## src/rtl/seg7_pkg.sv

```systemverilog
// -----------------------------------------------------------------------------
// seg7_pkg
// Shared definitions for 7-segment display blocks.
//   - seg7_pat_t      : 7-bit segment pattern, bit SEG_A..SEG_G, active-high
//   - SEG_A..SEG_DP   : bit positions inside the 8-bit segment bus
//   - SEG_0..SEG_HF   : glyph patterns for codes 0-F
//   - SEG_BLANK       : all segments dark
//   - seg7_decode()   : code -> pattern, letters only when hex_mode=1
// -----------------------------------------------------------------------------
package seg7_pkg;

  typedef logic [6:0] seg7_pat_t;

  localparam int SEG_A  = 0;
  localparam int SEG_B  = 1;
  localparam int SEG_C  = 2;
  localparam int SEG_D  = 3;
  localparam int SEG_E  = 4;
  localparam int SEG_F  = 5;
  localparam int SEG_G  = 6;
  localparam int SEG_DP = 7;

  localparam seg7_pat_t SEG_0     = 7'h3F;
  localparam seg7_pat_t SEG_1     = 7'h06;
  localparam seg7_pat_t SEG_2     = 7'h5B;
  localparam seg7_pat_t SEG_3     = 7'h4F;
  localparam seg7_pat_t SEG_4     = 7'h66;
  localparam seg7_pat_t SEG_5     = 7'h6D;
  localparam seg7_pat_t SEG_6     = 7'h7D;
  localparam seg7_pat_t SEG_7     = 7'h07;
  localparam seg7_pat_t SEG_8     = 7'h7F;
  localparam seg7_pat_t SEG_9     = 7'h6F;
  localparam seg7_pat_t SEG_HA    = 7'h77;
  localparam seg7_pat_t SEG_HB    = 7'h7C;
  localparam seg7_pat_t SEG_HC    = 7'h39;
  localparam seg7_pat_t SEG_HD    = 7'h5E;
  localparam seg7_pat_t SEG_HE    = 7'h79;
  localparam seg7_pat_t SEG_HF    = 7'h71;
  localparam seg7_pat_t SEG_BLANK = 7'h00;

  // Codes 10-15 are only meaningful in hex mode; in BCD mode they go dark.
  function automatic seg7_pat_t seg7_decode(input logic [3:0] code, input logic hex_mode);
    seg7_pat_t pat;
    case (code)
      4'h0:    pat = SEG_0;
      4'h1:    pat = SEG_1;
      4'h2:    pat = SEG_2;
      4'h3:    pat = SEG_3;
      4'h4:    pat = SEG_4;
      4'h5:    pat = SEG_5;
      4'h6:    pat = SEG_6;
      4'h7:    pat = SEG_7;
      4'h8:    pat = SEG_8;
      4'h9:    pat = SEG_9;
      4'hA:    pat = hex_mode ? SEG_HA : SEG_BLANK;
      4'hB:    pat = hex_mode ? SEG_HB : SEG_BLANK;
      4'hC:    pat = hex_mode ? SEG_HC : SEG_BLANK;
      4'hD:    pat = hex_mode ? SEG_HD : SEG_BLANK;
      4'hE:    pat = hex_mode ? SEG_HE : SEG_BLANK;
      4'hF:    pat = hex_mode ? SEG_HF : SEG_BLANK;
      default: pat = SEG_BLANK;
    endcase
    return pat;
  endfunction

endpackage

```

## src/rtl/seg7_decoder.sv

```systemverilog
// -----------------------------------------------------------------------------
// seg7_decoder
// Combinational code-to-segment decoder, active-high pattern output.
//   code     in  4  digit code 0-F
//   hex_mode in  1  1 = codes 10-15 show A-F, 0 = they show blank
//   seg      out 7  segment pattern, [0]=a .. [6]=g
// -----------------------------------------------------------------------------
module seg7_decoder
  import seg7_pkg::*;
(
  input  logic [3:0] code,
  input  logic       hex_mode,
  output logic [6:0] seg
);

  // Pattern lookup
  always_comb begin
    seg = seg7_decode(code, hex_mode);
  end

endmodule

```

## src/rtl/seg7_scan_ctrl.sv

```systemverilog
// -----------------------------------------------------------------------------
// seg7_scan_ctrl
// Multiplexed N-digit 7-segment scan controller with frame-coherent input
// snapshot, leading-zero blanking, decimal points, PWM brightness and
// selectable pin polarity.
//   clk        in  1             system clock
//   rst        in  1             synchronous active-high reset
//   digits_in  in  4*NUM_DIGITS  digit codes, digit k at [4k+3:4k], digit 0 = ones
//   dp_in      in  NUM_DIGITS    decimal point request per digit
//   blank_lz   in  1             enable leading-zero blanking
//   brightness in  BRIGHT_W      PWM on-duty, 0 = dark
//   anode      out NUM_DIGITS    registered digit enables
//   out        out 8             registered segments, [6:0]=a..g, [7]=dp
//   frame_tick out 1             one-cycle pulse in the first cycle of a frame,
//                                i.e. the cycle in which the new snapshot is held
// -----------------------------------------------------------------------------
module seg7_scan_ctrl
  import seg7_pkg::*;
#(
  parameter int NUM_DIGITS       = 4,
  parameter int REFRESH_DIV      = 100000,
  parameter int BRIGHT_W         = 4,
  parameter int HEX_MODE         = 0,
  parameter int ANODE_ACTIVE_LOW = 1,
  parameter int SEG_ACTIVE_LOW   = 1
) (
  input  logic                    clk,
  input  logic                    rst,
  input  logic [4*NUM_DIGITS-1:0] digits_in,
  input  logic [NUM_DIGITS-1:0]   dp_in,
  input  logic                    blank_lz,
  input  logic [BRIGHT_W-1:0]     brightness,
  output logic [NUM_DIGITS-1:0]   anode,
  output logic [7:0]              out,
  output logic                    frame_tick
);

  localparam int PRE_W = (REFRESH_DIV > 2) ? $clog2(REFRESH_DIV) : 1;
  localparam int IDX_W = $clog2(NUM_DIGITS);
  localparam logic [NUM_DIGITS-1:0] ANODE_OFF =
    (ANODE_ACTIVE_LOW != 0) ? {NUM_DIGITS{1'b1}} : {NUM_DIGITS{1'b0}};
  localparam logic [7:0] SEG_OFF = (SEG_ACTIVE_LOW != 0) ? 8'hFF : 8'h00;
  localparam logic HEX_EN = (HEX_MODE != 0);

  logic [PRE_W-1:0]        prescaler_q, prescaler_d;
  logic [IDX_W-1:0]        scan_idx_q, scan_idx_d;
  logic [BRIGHT_W-1:0]     pwm_cnt_q, pwm_cnt_d;
  logic [4*NUM_DIGITS-1:0] snap_digits_q, snap_digits_d;
  logic [NUM_DIGITS-1:0]   snap_dp_q, snap_dp_d;
  logic                    snap_blz_q, snap_blz_d;
  logic [NUM_DIGITS-1:0]   anode_q, anode_d;
  logic [7:0]              out_q, out_d;
  logic                    frame_tick_q, frame_tick_d;

  logic                    slot_tick_s;
  logic                    frame_wrap_s;
  logic                    pwm_on_s;
  logic                    zero_run_s;
  logic [NUM_DIGITS-1:0]   lz_blank_s;
  logic [3:0]              digit_arr_s [NUM_DIGITS];
  logic [3:0]              cur_code_s;
  logic                    cur_dp_s;
  logic                    cur_blank_s;
  logic [6:0]              dec_seg_s;
  logic [7:0]              seg_on_s;
  logic [NUM_DIGITS-1:0]   anode_on_s;

  // Prescaler, scan index, PWM counter and frame snapshot next-state
  always_comb begin
    slot_tick_s  = (prescaler_q == PRE_W'(REFRESH_DIV - 1));
    frame_wrap_s = slot_tick_s && (scan_idx_q == IDX_W'(NUM_DIGITS - 1));

    if (slot_tick_s) begin
      prescaler_d = {PRE_W{1'b0}};
    end else begin
      prescaler_d = prescaler_q + PRE_W'(1);
    end

    if (frame_wrap_s) begin
      scan_idx_d = {IDX_W{1'b0}};
    end else if (slot_tick_s) begin
      scan_idx_d = scan_idx_q + IDX_W'(1);
    end else begin
      scan_idx_d = scan_idx_q;
    end

    pwm_cnt_d = pwm_cnt_q + BRIGHT_W'(1);

    // Inputs are only sampled at the frame boundary so a whole frame is coherent.
    if (frame_wrap_s) begin
      snap_digits_d = digits_in;
      snap_dp_d     = dp_in;
      snap_blz_d    = blank_lz;
    end else begin
      snap_digits_d = snap_digits_q;
      snap_dp_d     = snap_dp_q;
      snap_blz_d    = snap_blz_q;
    end

    frame_tick_d = frame_wrap_s;
  end

  // Leading-zero mask: walk down from the top digit while everything seen is zero
  always_comb begin
    zero_run_s = 1'b1;
    lz_blank_s = {NUM_DIGITS{1'b0}};
    for (int k = NUM_DIGITS - 1; k >= 0; k--) begin
      digit_arr_s[k] = snap_digits_q[4*k +: 4];
      zero_run_s     = zero_run_s & (snap_digits_q[4*k +: 4] == 4'd0);
      lz_blank_s[k]  = snap_blz_q & zero_run_s & (k != 0);
    end
  end

  // Current-slot digit selection
  always_comb begin
    cur_code_s  = digit_arr_s[scan_idx_q];
    cur_dp_s    = snap_dp_q[scan_idx_q];
    cur_blank_s = lz_blank_s[scan_idx_q];
  end

  seg7_decoder u_decoder (
    .code     (cur_code_s),
    .hex_mode (HEX_EN),
    .seg      (dec_seg_s)
  );

  // Output stage: PWM-gated one-hot anode and segment bus, polarity applied before the register
  always_comb begin
    pwm_on_s = (pwm_cnt_q < brightness);

    if (pwm_on_s) begin
      anode_on_s = {{(NUM_DIGITS-1){1'b0}}, 1'b1} << scan_idx_q;
    end else begin
      anode_on_s = {NUM_DIGITS{1'b0}};
    end

    // A blanked digit still shows its decimal point.
    seg_on_s[SEG_G:SEG_A] = cur_blank_s ? SEG_BLANK : dec_seg_s;
    seg_on_s[SEG_DP]      = cur_dp_s;

    anode_d = (ANODE_ACTIVE_LOW != 0) ? ~anode_on_s : anode_on_s;
    out_d   = (SEG_ACTIVE_LOW != 0) ? ~seg_on_s : seg_on_s;
  end

  // State and output registers with synchronous reset
  always_ff @(posedge clk) begin
    if (rst) begin
      prescaler_q   <= {PRE_W{1'b0}};
      scan_idx_q    <= {IDX_W{1'b0}};
      pwm_cnt_q     <= {BRIGHT_W{1'b0}};
      snap_digits_q <= {(4*NUM_DIGITS){1'b0}};
      snap_dp_q     <= {NUM_DIGITS{1'b0}};
      snap_blz_q    <= 1'b0;
      anode_q       <= ANODE_OFF;
      out_q         <= SEG_OFF;
      frame_tick_q  <= 1'b0;
    end else begin
      prescaler_q   <= prescaler_d;
      scan_idx_q    <= scan_idx_d;
      pwm_cnt_q     <= pwm_cnt_d;
      snap_digits_q <= snap_digits_d;
      snap_dp_q     <= snap_dp_d;
      snap_blz_q    <= snap_blz_d;
      anode_q       <= anode_d;
      out_q         <= out_d;
      frame_tick_q  <= frame_tick_d;
    end
  end

  assign anode      = anode_q;
  assign out        = out_q;
  assign frame_tick = frame_tick_q;

endmodule

```

## config.mk

```make
export PLATFORM = ihp-sg13g2
export DESIGN_NAME = seg7_scan_ctrl
export DESIGN_NICKNAME = d
export VERILOG_FILES = /design/src/rtl/seg7_pkg.sv /design/src/rtl/seg7_decoder.sv /design/src/rtl/seg7_scan_ctrl.sv
export SDC_FILE = /design/constraint.sdc
export NUM_CORES = 1
export LEC_CHECK = 0
export ABC_AREA = 1
export BUFFER_PORTS_ARGS = -buffer_cell sg13g2_buf_4
export CELL_PAD_IN_SITES_DETAIL_PLACEMENT = 2
export CELL_PAD_IN_SITES_GLOBAL_PLACEMENT = 2
export CORE_MARGIN = 20
export CORE_UTILIZATION = 33
export CTS_CLUSTER_SIZE = 5
export DETAILED_ROUTE_END_ITERATION = 6
export GPL_TIMING_DRIVEN = 0
export PLACE_DENSITY = 0.75
export SKIP_CTS_REPAIR_TIMING = 1
export SLEW_MARGIN = 40
export SYNTH_ARGS = -nofsm -noshare
export SYNTH_HDL_FRONTEND = slang
export SYNTH_HIERARCHICAL = 1
export SYNTH_SLANG_ARGS = --single-unit
```

## constraint.sdc

```tcl
create_clock -name clk -period 1.3 [get_ports clk]
set_input_delay 0.195 -clock clk [delete_from_list [all_inputs] [get_ports clk]]
set_output_delay 0.195 -clock clk [all_outputs]
set_load 0.02 [all_outputs]
```

==> metrics.txt, run 1 <==
H-tree Lvls=4; Tapcells=0; Worst EP required=1.51 ns; failing checks=max-fanout violations, negative setup slack; wirelength, routed=13.1 mm; Metal2 wire length=7.77 mm; initial antenna violation count=0; Finished Core Util=0.504; first-pass GRT wire length=16.8 mm; NumNets Final=553; Syn. warnings=4; Syn Area/Cell=15.1 sq um; fraction of the cycle the final worst path needs=1.21; final setup fails=27; clk_skew=0.00442 ns; internal power=3.47 mW; Final ANT Viol Nets=0; Clock transition at path regs=0.03 ns; Metal4 WL=131 microns; dpl ws=-0.388 ns; Yosys cell types=27; post-route setup slack=-0.276 ns; grt total ovfl=0; Min-Delay Path Class=input port to flip-flop; Seq pwr share=0.576; clock sinks=57; CP Capture Type=flip-flop; Area contributors post-synth=dfrbpq_1, nand2_1, o21ai_1, inv_1, nor2_1; die area=26800 sq um; TritonRoute pass-1 iters=6; PortBufs=39; Layout fillers=968; reg-to-reg critical path startpoint=prescaler_q[0]; Worst setup SP type=flip-flop; Clock Latency Late Sink=0.33 ns; Sw Share=0.160; sequential area share after synthesis=0.553; Post-synth top cells=dfrbpq_1, inv_1, nand2_1; power share of the clock group=0.381; max-cap viol count=0; vias=2775; Main synth FF type=dfrbpq_1; Worst Max-Slew Pin Slew=0.321 ns; global-route usage over all layers=0.0564; Worst Path Buf+Inv=1; CP max stage cell=nand4_1; HP Start=digits_in[10]; Setup CP Type=flip-flop to flip-flop; Switch Pwr=0.659 mW; minimum clock period=1.58 ns; RSZ-0062 raised after global routing=yes; Power, Total=4.13 mW; Inserted Diodes=0; Std-Cell Rows=32; largest net degree at the start of global routing=17; TritonCTS clock tree=done; WL/cell=24.4 microns; cell leakage power=499 nW; Final Hold Viols=0; peak supply drop=10.5 mV; cell seen most often among critical-path stages=nor3_2; number of buffers created by CTS=17; Vias per Instance=5.15; buffer type at the clock tree root=buf_4; Combinational Power Share=0.043; initial DRC count=61; Non-Filler Instances=539; most common cell in the netlist=dfrbpq_1; Slew headroom=0.872; Worst EP arrival=1.79 ns; Clock Tree Buf Depth=2; CP cell instances=nand2_2, nor3_2, nand4_1, nor3_2, nand4_1, buf_2, nor3_2, nand2_2, nand2b_2, nor2b_2; Final Max Slew Viols=0; Die Wd=164 microns; share of layout cells above drive strength 1=0.275; synthesized area=5050 sq um; num ports=40; Starting Density=0.338; hpwl dp=8.19 mm; pwr/cell area=549 nW/um^2; crit-path max cell delay=0.21 ns; max-fanout violation count=1; Die H=164 microns; routability congestion estimate from global placement=0.500; Setup crit start=prescaler_q[0]; worst-path fanout max=4; number of synthesized register bits=57; core area=14900 sq um; drt drc=0; vias in the first global route=2693; Inst Count DP=438; cell count after synthesis=335; post-synth top area share=0.553; fmax=634 MHz; Syn-to-layout area delta=49.0%; WL Metal3=5.24 mm; cell family with most CP delay=simple AND/OR/NAND/NOR gates; status=finished, violations left; cell taking the most area after synthesis=dfrbpq_1
-- worst min-delay path, delay by kind of cell --
family	cells	cell delay [ns]
AOI/OAI and AO/OA	1	0.04
buffers and inverters	1	0.06
and+or+nand+nor	1	0.04
-- registers in the layout (all words and copies together), names as in the netlist --
register,cells
anode,4
frame_tick,1
out,8
prescaler_q,17
pwm_cnt_q,4
scan_idx_q,2
snap_blz_q,1
snap_digits_q,16
snap_dp_q,4
-- final timing paths --
kind	to	slack (ns)	cells after the start
worst max register to register	prescaler_q[16]	-0.28	10
worst max-delay path	prescaler_q[16]	-0.28	10
worst min register to register	prescaler_q[0]	0.26	1
worst min-delay path	snap_digits_q[10]	0.03	3
-- layout make-up --
| type | count | area [sq um] | area share |
|---|---|---|---|
| Inverter | 55 | 348 | 0.0463 |
| Clock buffer | 25 | 450 | 0.0598 |
| Timing Repair Buffer | 114 | 1290 | 0.171 |
| Sequential cell | 57 | 2810 | 0.373 |
| Clock inverter | 7 | 38.1 | 0.00507 |
| Tie cell | 60 | 435 | 0.0579 |
| Multi-Input combinational cell | 215 | 2050 | 0.273 |
| Buffer | 6 | 99.8 | 0.0133 |
-- cell usage in the layout, fill, tap and decap left out, types with 3 or more instances in the layout --
cell and instances:
nor2_1 28, nor2_2 11, nand2_2 22, nand2_1 33
inv_2 6, a21oi_1 7, a22oi_1 8, nand4_1 6
inv_4 7, nor3_1 18, tiehi 57, buf_1 69
nand3_1 22, inv_1 49, nor2b_1 3, dfrbpq_1 49
buf_8 24, buf_2 8, buf_4 42, o21ai_1 33
nand2b_1 3, dfrbpq_2 8, tielo 3, nor2b_2 4
nor3_2 9
-- cell families after synthesis --
kind of cell    count (synthesis)  synth area share
buf+inv                        61            0.0726
simple gates                  164             0.276
other cells                     2           0.00287
flops                          57             0.553
compound gates                 51            0.0952
-- metrics by stage --
stage               setup TNS [ns]  hold slack (ns)  cell area (sq um)
finish                       -1.49           0.0289               7520
global route                 -6.02           0.0129               7520
CTS                          -7.94           0.0199               6570
detailed placement           -7.28            0.258               6080
global placement             -4.84            0.254               6040
floorplan                  -0.0347            0.248               5470
-- per-layer routing --
| layer | global-route usage | share of wire | vias to the layer above |
|---|---|---|---|
| Metal3 | 0.0904 | 0.40 | 33 |
| Metal4 | 0 | 0.010 | 2 |
| Metal1 | - | - | 1473 |
| Metal2 | 0.141 | 0.59 | 1267 |
| Metal5 | 0 | 0.00015 | - |
-- power groups by stage --
| stage | Clock [mW] | Combinational [mW] | Sequential, mW |
|---|---|---|---|
| 2_1_floorplan | 0 | 0.0555 | 2.40 |
| 5_1_grt | 1.68 | 0.199 | 2.38 |
| 6_report | 1.57 | 0.179 | 2.38 |
| 3_5_place_dp | 0 | 0.139 | 2.40 |
| 3_3_place_gp | 0 | 0.132 | 2.40 |
| 4_1_cts | 1.60 | 0.140 | 2.38 |
No activity file was read; power rests on OpenSTA's default activity.
==> run 2, diff against run 1 <==
--- a/config.mk
+++ b/config.mk
@@ -5,16 +5,15 @@
 export SDC_FILE = /design/constraint.sdc
 export NUM_CORES = 1
 export LEC_CHECK = 0
-export ABC_AREA = 1
 export BUFFER_PORTS_ARGS = -buffer_cell sg13g2_buf_4
 export CELL_PAD_IN_SITES_DETAIL_PLACEMENT = 2
 export CELL_PAD_IN_SITES_GLOBAL_PLACEMENT = 2
 export CORE_MARGIN = 20
-export CORE_UTILIZATION = 33
+export CORE_UTILIZATION = 36
 export CTS_CLUSTER_SIZE = 5
 export DETAILED_ROUTE_END_ITERATION = 6
 export GPL_TIMING_DRIVEN = 0
-export PLACE_DENSITY = 0.75
+export PLACE_DENSITY = 0.77
 export SKIP_CTS_REPAIR_TIMING = 1
 export SLEW_MARGIN = 40
 export SYNTH_ARGS = -nofsm -noshare
==> run 2 against run 1 <==
Effect of this change:
- the run still ends with max-fanout violations, negative setup slack unresolved
- combinational power down 11%
- critical path depth shrank 2
- maximum frequency grew 16%
- first-iteration DRC count is 66% higher
- core utilization increased by 1.8 points
- non-clock buffer count is 6 lower
- sequential cell count stayed put
- clock-buffer cell count fell by 8
- hold slack got worse by 0.0056 ns
- power fell by 1.7%
- critical path type unchanged
- critical endpoint is now out[0]
==> metrics.txt, run 2 <==
status=finished, violations left; failing checks=max-fanout violations, negative setup slack; Worst Max-Slew Pin Slew=0.308 ns; first-pass GRT wire length=19.4 mm; commonest non-fill, non-tap cell in the layout=tiehi; number of buffers created by CTS=17; CP Capture Type=flip-flop; Vias per Instance=5.75; peak supply drop=15.2 mV; routability congestion estimate from global placement=0.483; max FFs per register=17; Inserted Diodes=0; Syn-to-layout area delta=41.2%; cell leakage power=490 nW; most common cell in the netlist=dfrbpq_1; Std-Cell Rows=32; Non-Filler Instances=496; WL/cell=28.0 microns; PortBufs=39; largest register by flop count=prescaler_q; fmax=735 MHz; global-route usage over all layers=0.0646; minimum clock period=1.36 ns; max-cap viol count=0; number of synthesized register bits=57; CP Depth=8; Setup CP Type=flip-flop to flip-flop; CP endpoint=out[0]; Final Hold Viols=0; clock sinks=57; reg-to-reg critical path startpoint=scan_idx_q[0]; most frequent cells in the layout=tiehi, dfrbpq_1, buf_4; Post-synth top cells=dfrbpq_1, nand2_1, o21ai_1; num ports=40; Clock Tree Buf Depth=2; post-route setup slack=-0.0610 ns; Main synth FF type=dfrbpq_1; Critical R2R Capture=out[0]; placed inst area=6690 sq um; post-synth top area share=0.504; Setup TNS Final=-0.230 ns; final setup fails=17; cell taking the most area after synthesis=dfrbpq_1; largest net degree at the start of global routing=17; CP cell instances=buf_8, buf_8, mux4_1, buf_1, nand3b_1, o21ai_1, or3_1, nand3_1; NumNets Final=518; Inst Count DP=440; wirelength, routed=13.9 mm; Reg2Reg Depth=8; initial antenna violation count=0; initial DRC count=101; Worst setup SP type=flip-flop; fraction of the cycle the final worst path needs=1.05; buffer type at the clock tree root=buf_4; Metal2 wire length=8.16 mm; Worst Path Buf+Inv=3; Final Max Slew Viols=0; Setup crit start=scan_idx_q[0]; Tapcells=0; worst-path fanout max=4; Metal4 WL=407 microns; pwr/cell area=519 nW/um^2; Worst EP required=1.51 ns; Worst EP arrival=1.57 ns; Power, Total=4.06 mW; hpwl dp=9.38 mm; Syn. warnings=4; die area=26900 sq um; CP max stage cell=mux4_1; synthesized area=5540 sq um; Die Wd=164 microns; cell family with most CP delay=simple AND/OR/NAND/NOR gates; Starting Density=0.370; TritonCTS clock tree=done; Area contributors post-synth=dfrbpq_1, o21ai_1, nand4_1, nand2_1, mux4_1; WL Metal3=5.30 mm; crit-path max cell delay=0.30 ns; grt total ovfl=0; Finished Core Util=0.522; RSZ-0062 raised after global routing=yes; Final ANT Viol Nets=0; share of layout cells above drive strength 1=0.232; vias in the first global route=2859; Syn Area/Cell=17.3 sq um; Clock Latency Late Sink=0.34 ns; fin area=7820 sq um; Min-Delay Path Class=input port to flip-flop; cell seen most often among critical-path stages=buf_8; max-fanout violation count=1; Die H=164 microns; Slew headroom=0.877; dpl ws=-0.504 ns; Hold Slack=0.0233 ns; clk_skew=0.00668 ns; H-tree Lvls=4; Clock transition at path regs=0.03 ns; sequential area share after synthesis=0.504; vias=2854; flop2flop setup slack=-0.06 ns; cell count after synthesis=320; TritonRoute pass-1 iters=4; drt drc=0; Yosys cell types=35; core area=15000 sq um
[run 2: cell count changes after synthesis, moves of 10 or more]
| cell | delta |
|---|---|
| inv_1 | -42 |
| nand2_1 | -20 |
| nand4_1 | +20 |
| nor3_1 | -19 |
| nor2_1 | -13 |
| buf_1 | +11 |
| xnor2_1 | +10 |
[run 2: tightest hold or removal path, stage by stage]
cell and delay [ns]:
buf_4 0.06, nand4_1 0.04, o21ai_1 0.04
[run 2: logic make-up (layout without fill, tap and decap cells)]
group / Yosys count / count (layout) / share of synthesized area
simple gates: 150 / 150 / 0.253
flops: 57 / 57 / 0.504
xor+xnor: 17 / 17 / 0.0445
mux: 7 / 7 / 0.0409
buf+inv: 35 / 149 / 0.0606
other cells: 2 / 64 / 0.00262
compound gates: 52 / 52 / 0.0940
[run 2: how the worst min path moves through the flow]
stage	startpoint	to	cells after the start
2_1_floorplan	snap_dp_q[1]	snap_dp_q[1]	2
3_3_place_gp	snap_blz_q	snap_blz_q	2
3_5_place_dp	snap_blz_q	snap_blz_q	2
4_1_cts	digits_in[3]	snap_digits_q[3]	3
5_1_grt	digits_in[7]	snap_digits_q[7]	3
6_report	digits_in[12]	snap_digits_q[12]	3
[run 2: area by class of cell]
class                   count  area [sq um]
fillers                   950          7160
repair buffers             92          1270
plain buffers              22           323
tie cells                  64           464
inverters                  11          59.9
clock inverters             7          38.1
flip-flops and latches     57          2800
clock buffers              17           392
multi-input cells         226          2470
[run 2: where the power goes]
part | switching (mW) | internal (mW) | total [mW]
logic | 0.0798 | 0.0793 | 0.159
clock network | 0.567 | 0.943 | 1.51
registers | 0.0143 | 2.37 | 2.39
total | 0.661 | 3.40 | 4.06
[run 2: per-layer routing]
| metal | vias to the layer above | GRT usage | part of all wire |
|---|---|---|---|
| Metal3 | 67 | 0.0937 | 0.38 |
| Metal5 | - | 0 | 0 |
| Metal4 | 0 | 0 | 0.029 |
| Metal1 | 1467 | - | - |
| Metal2 | 1320 | 0.174 | 0.59 |
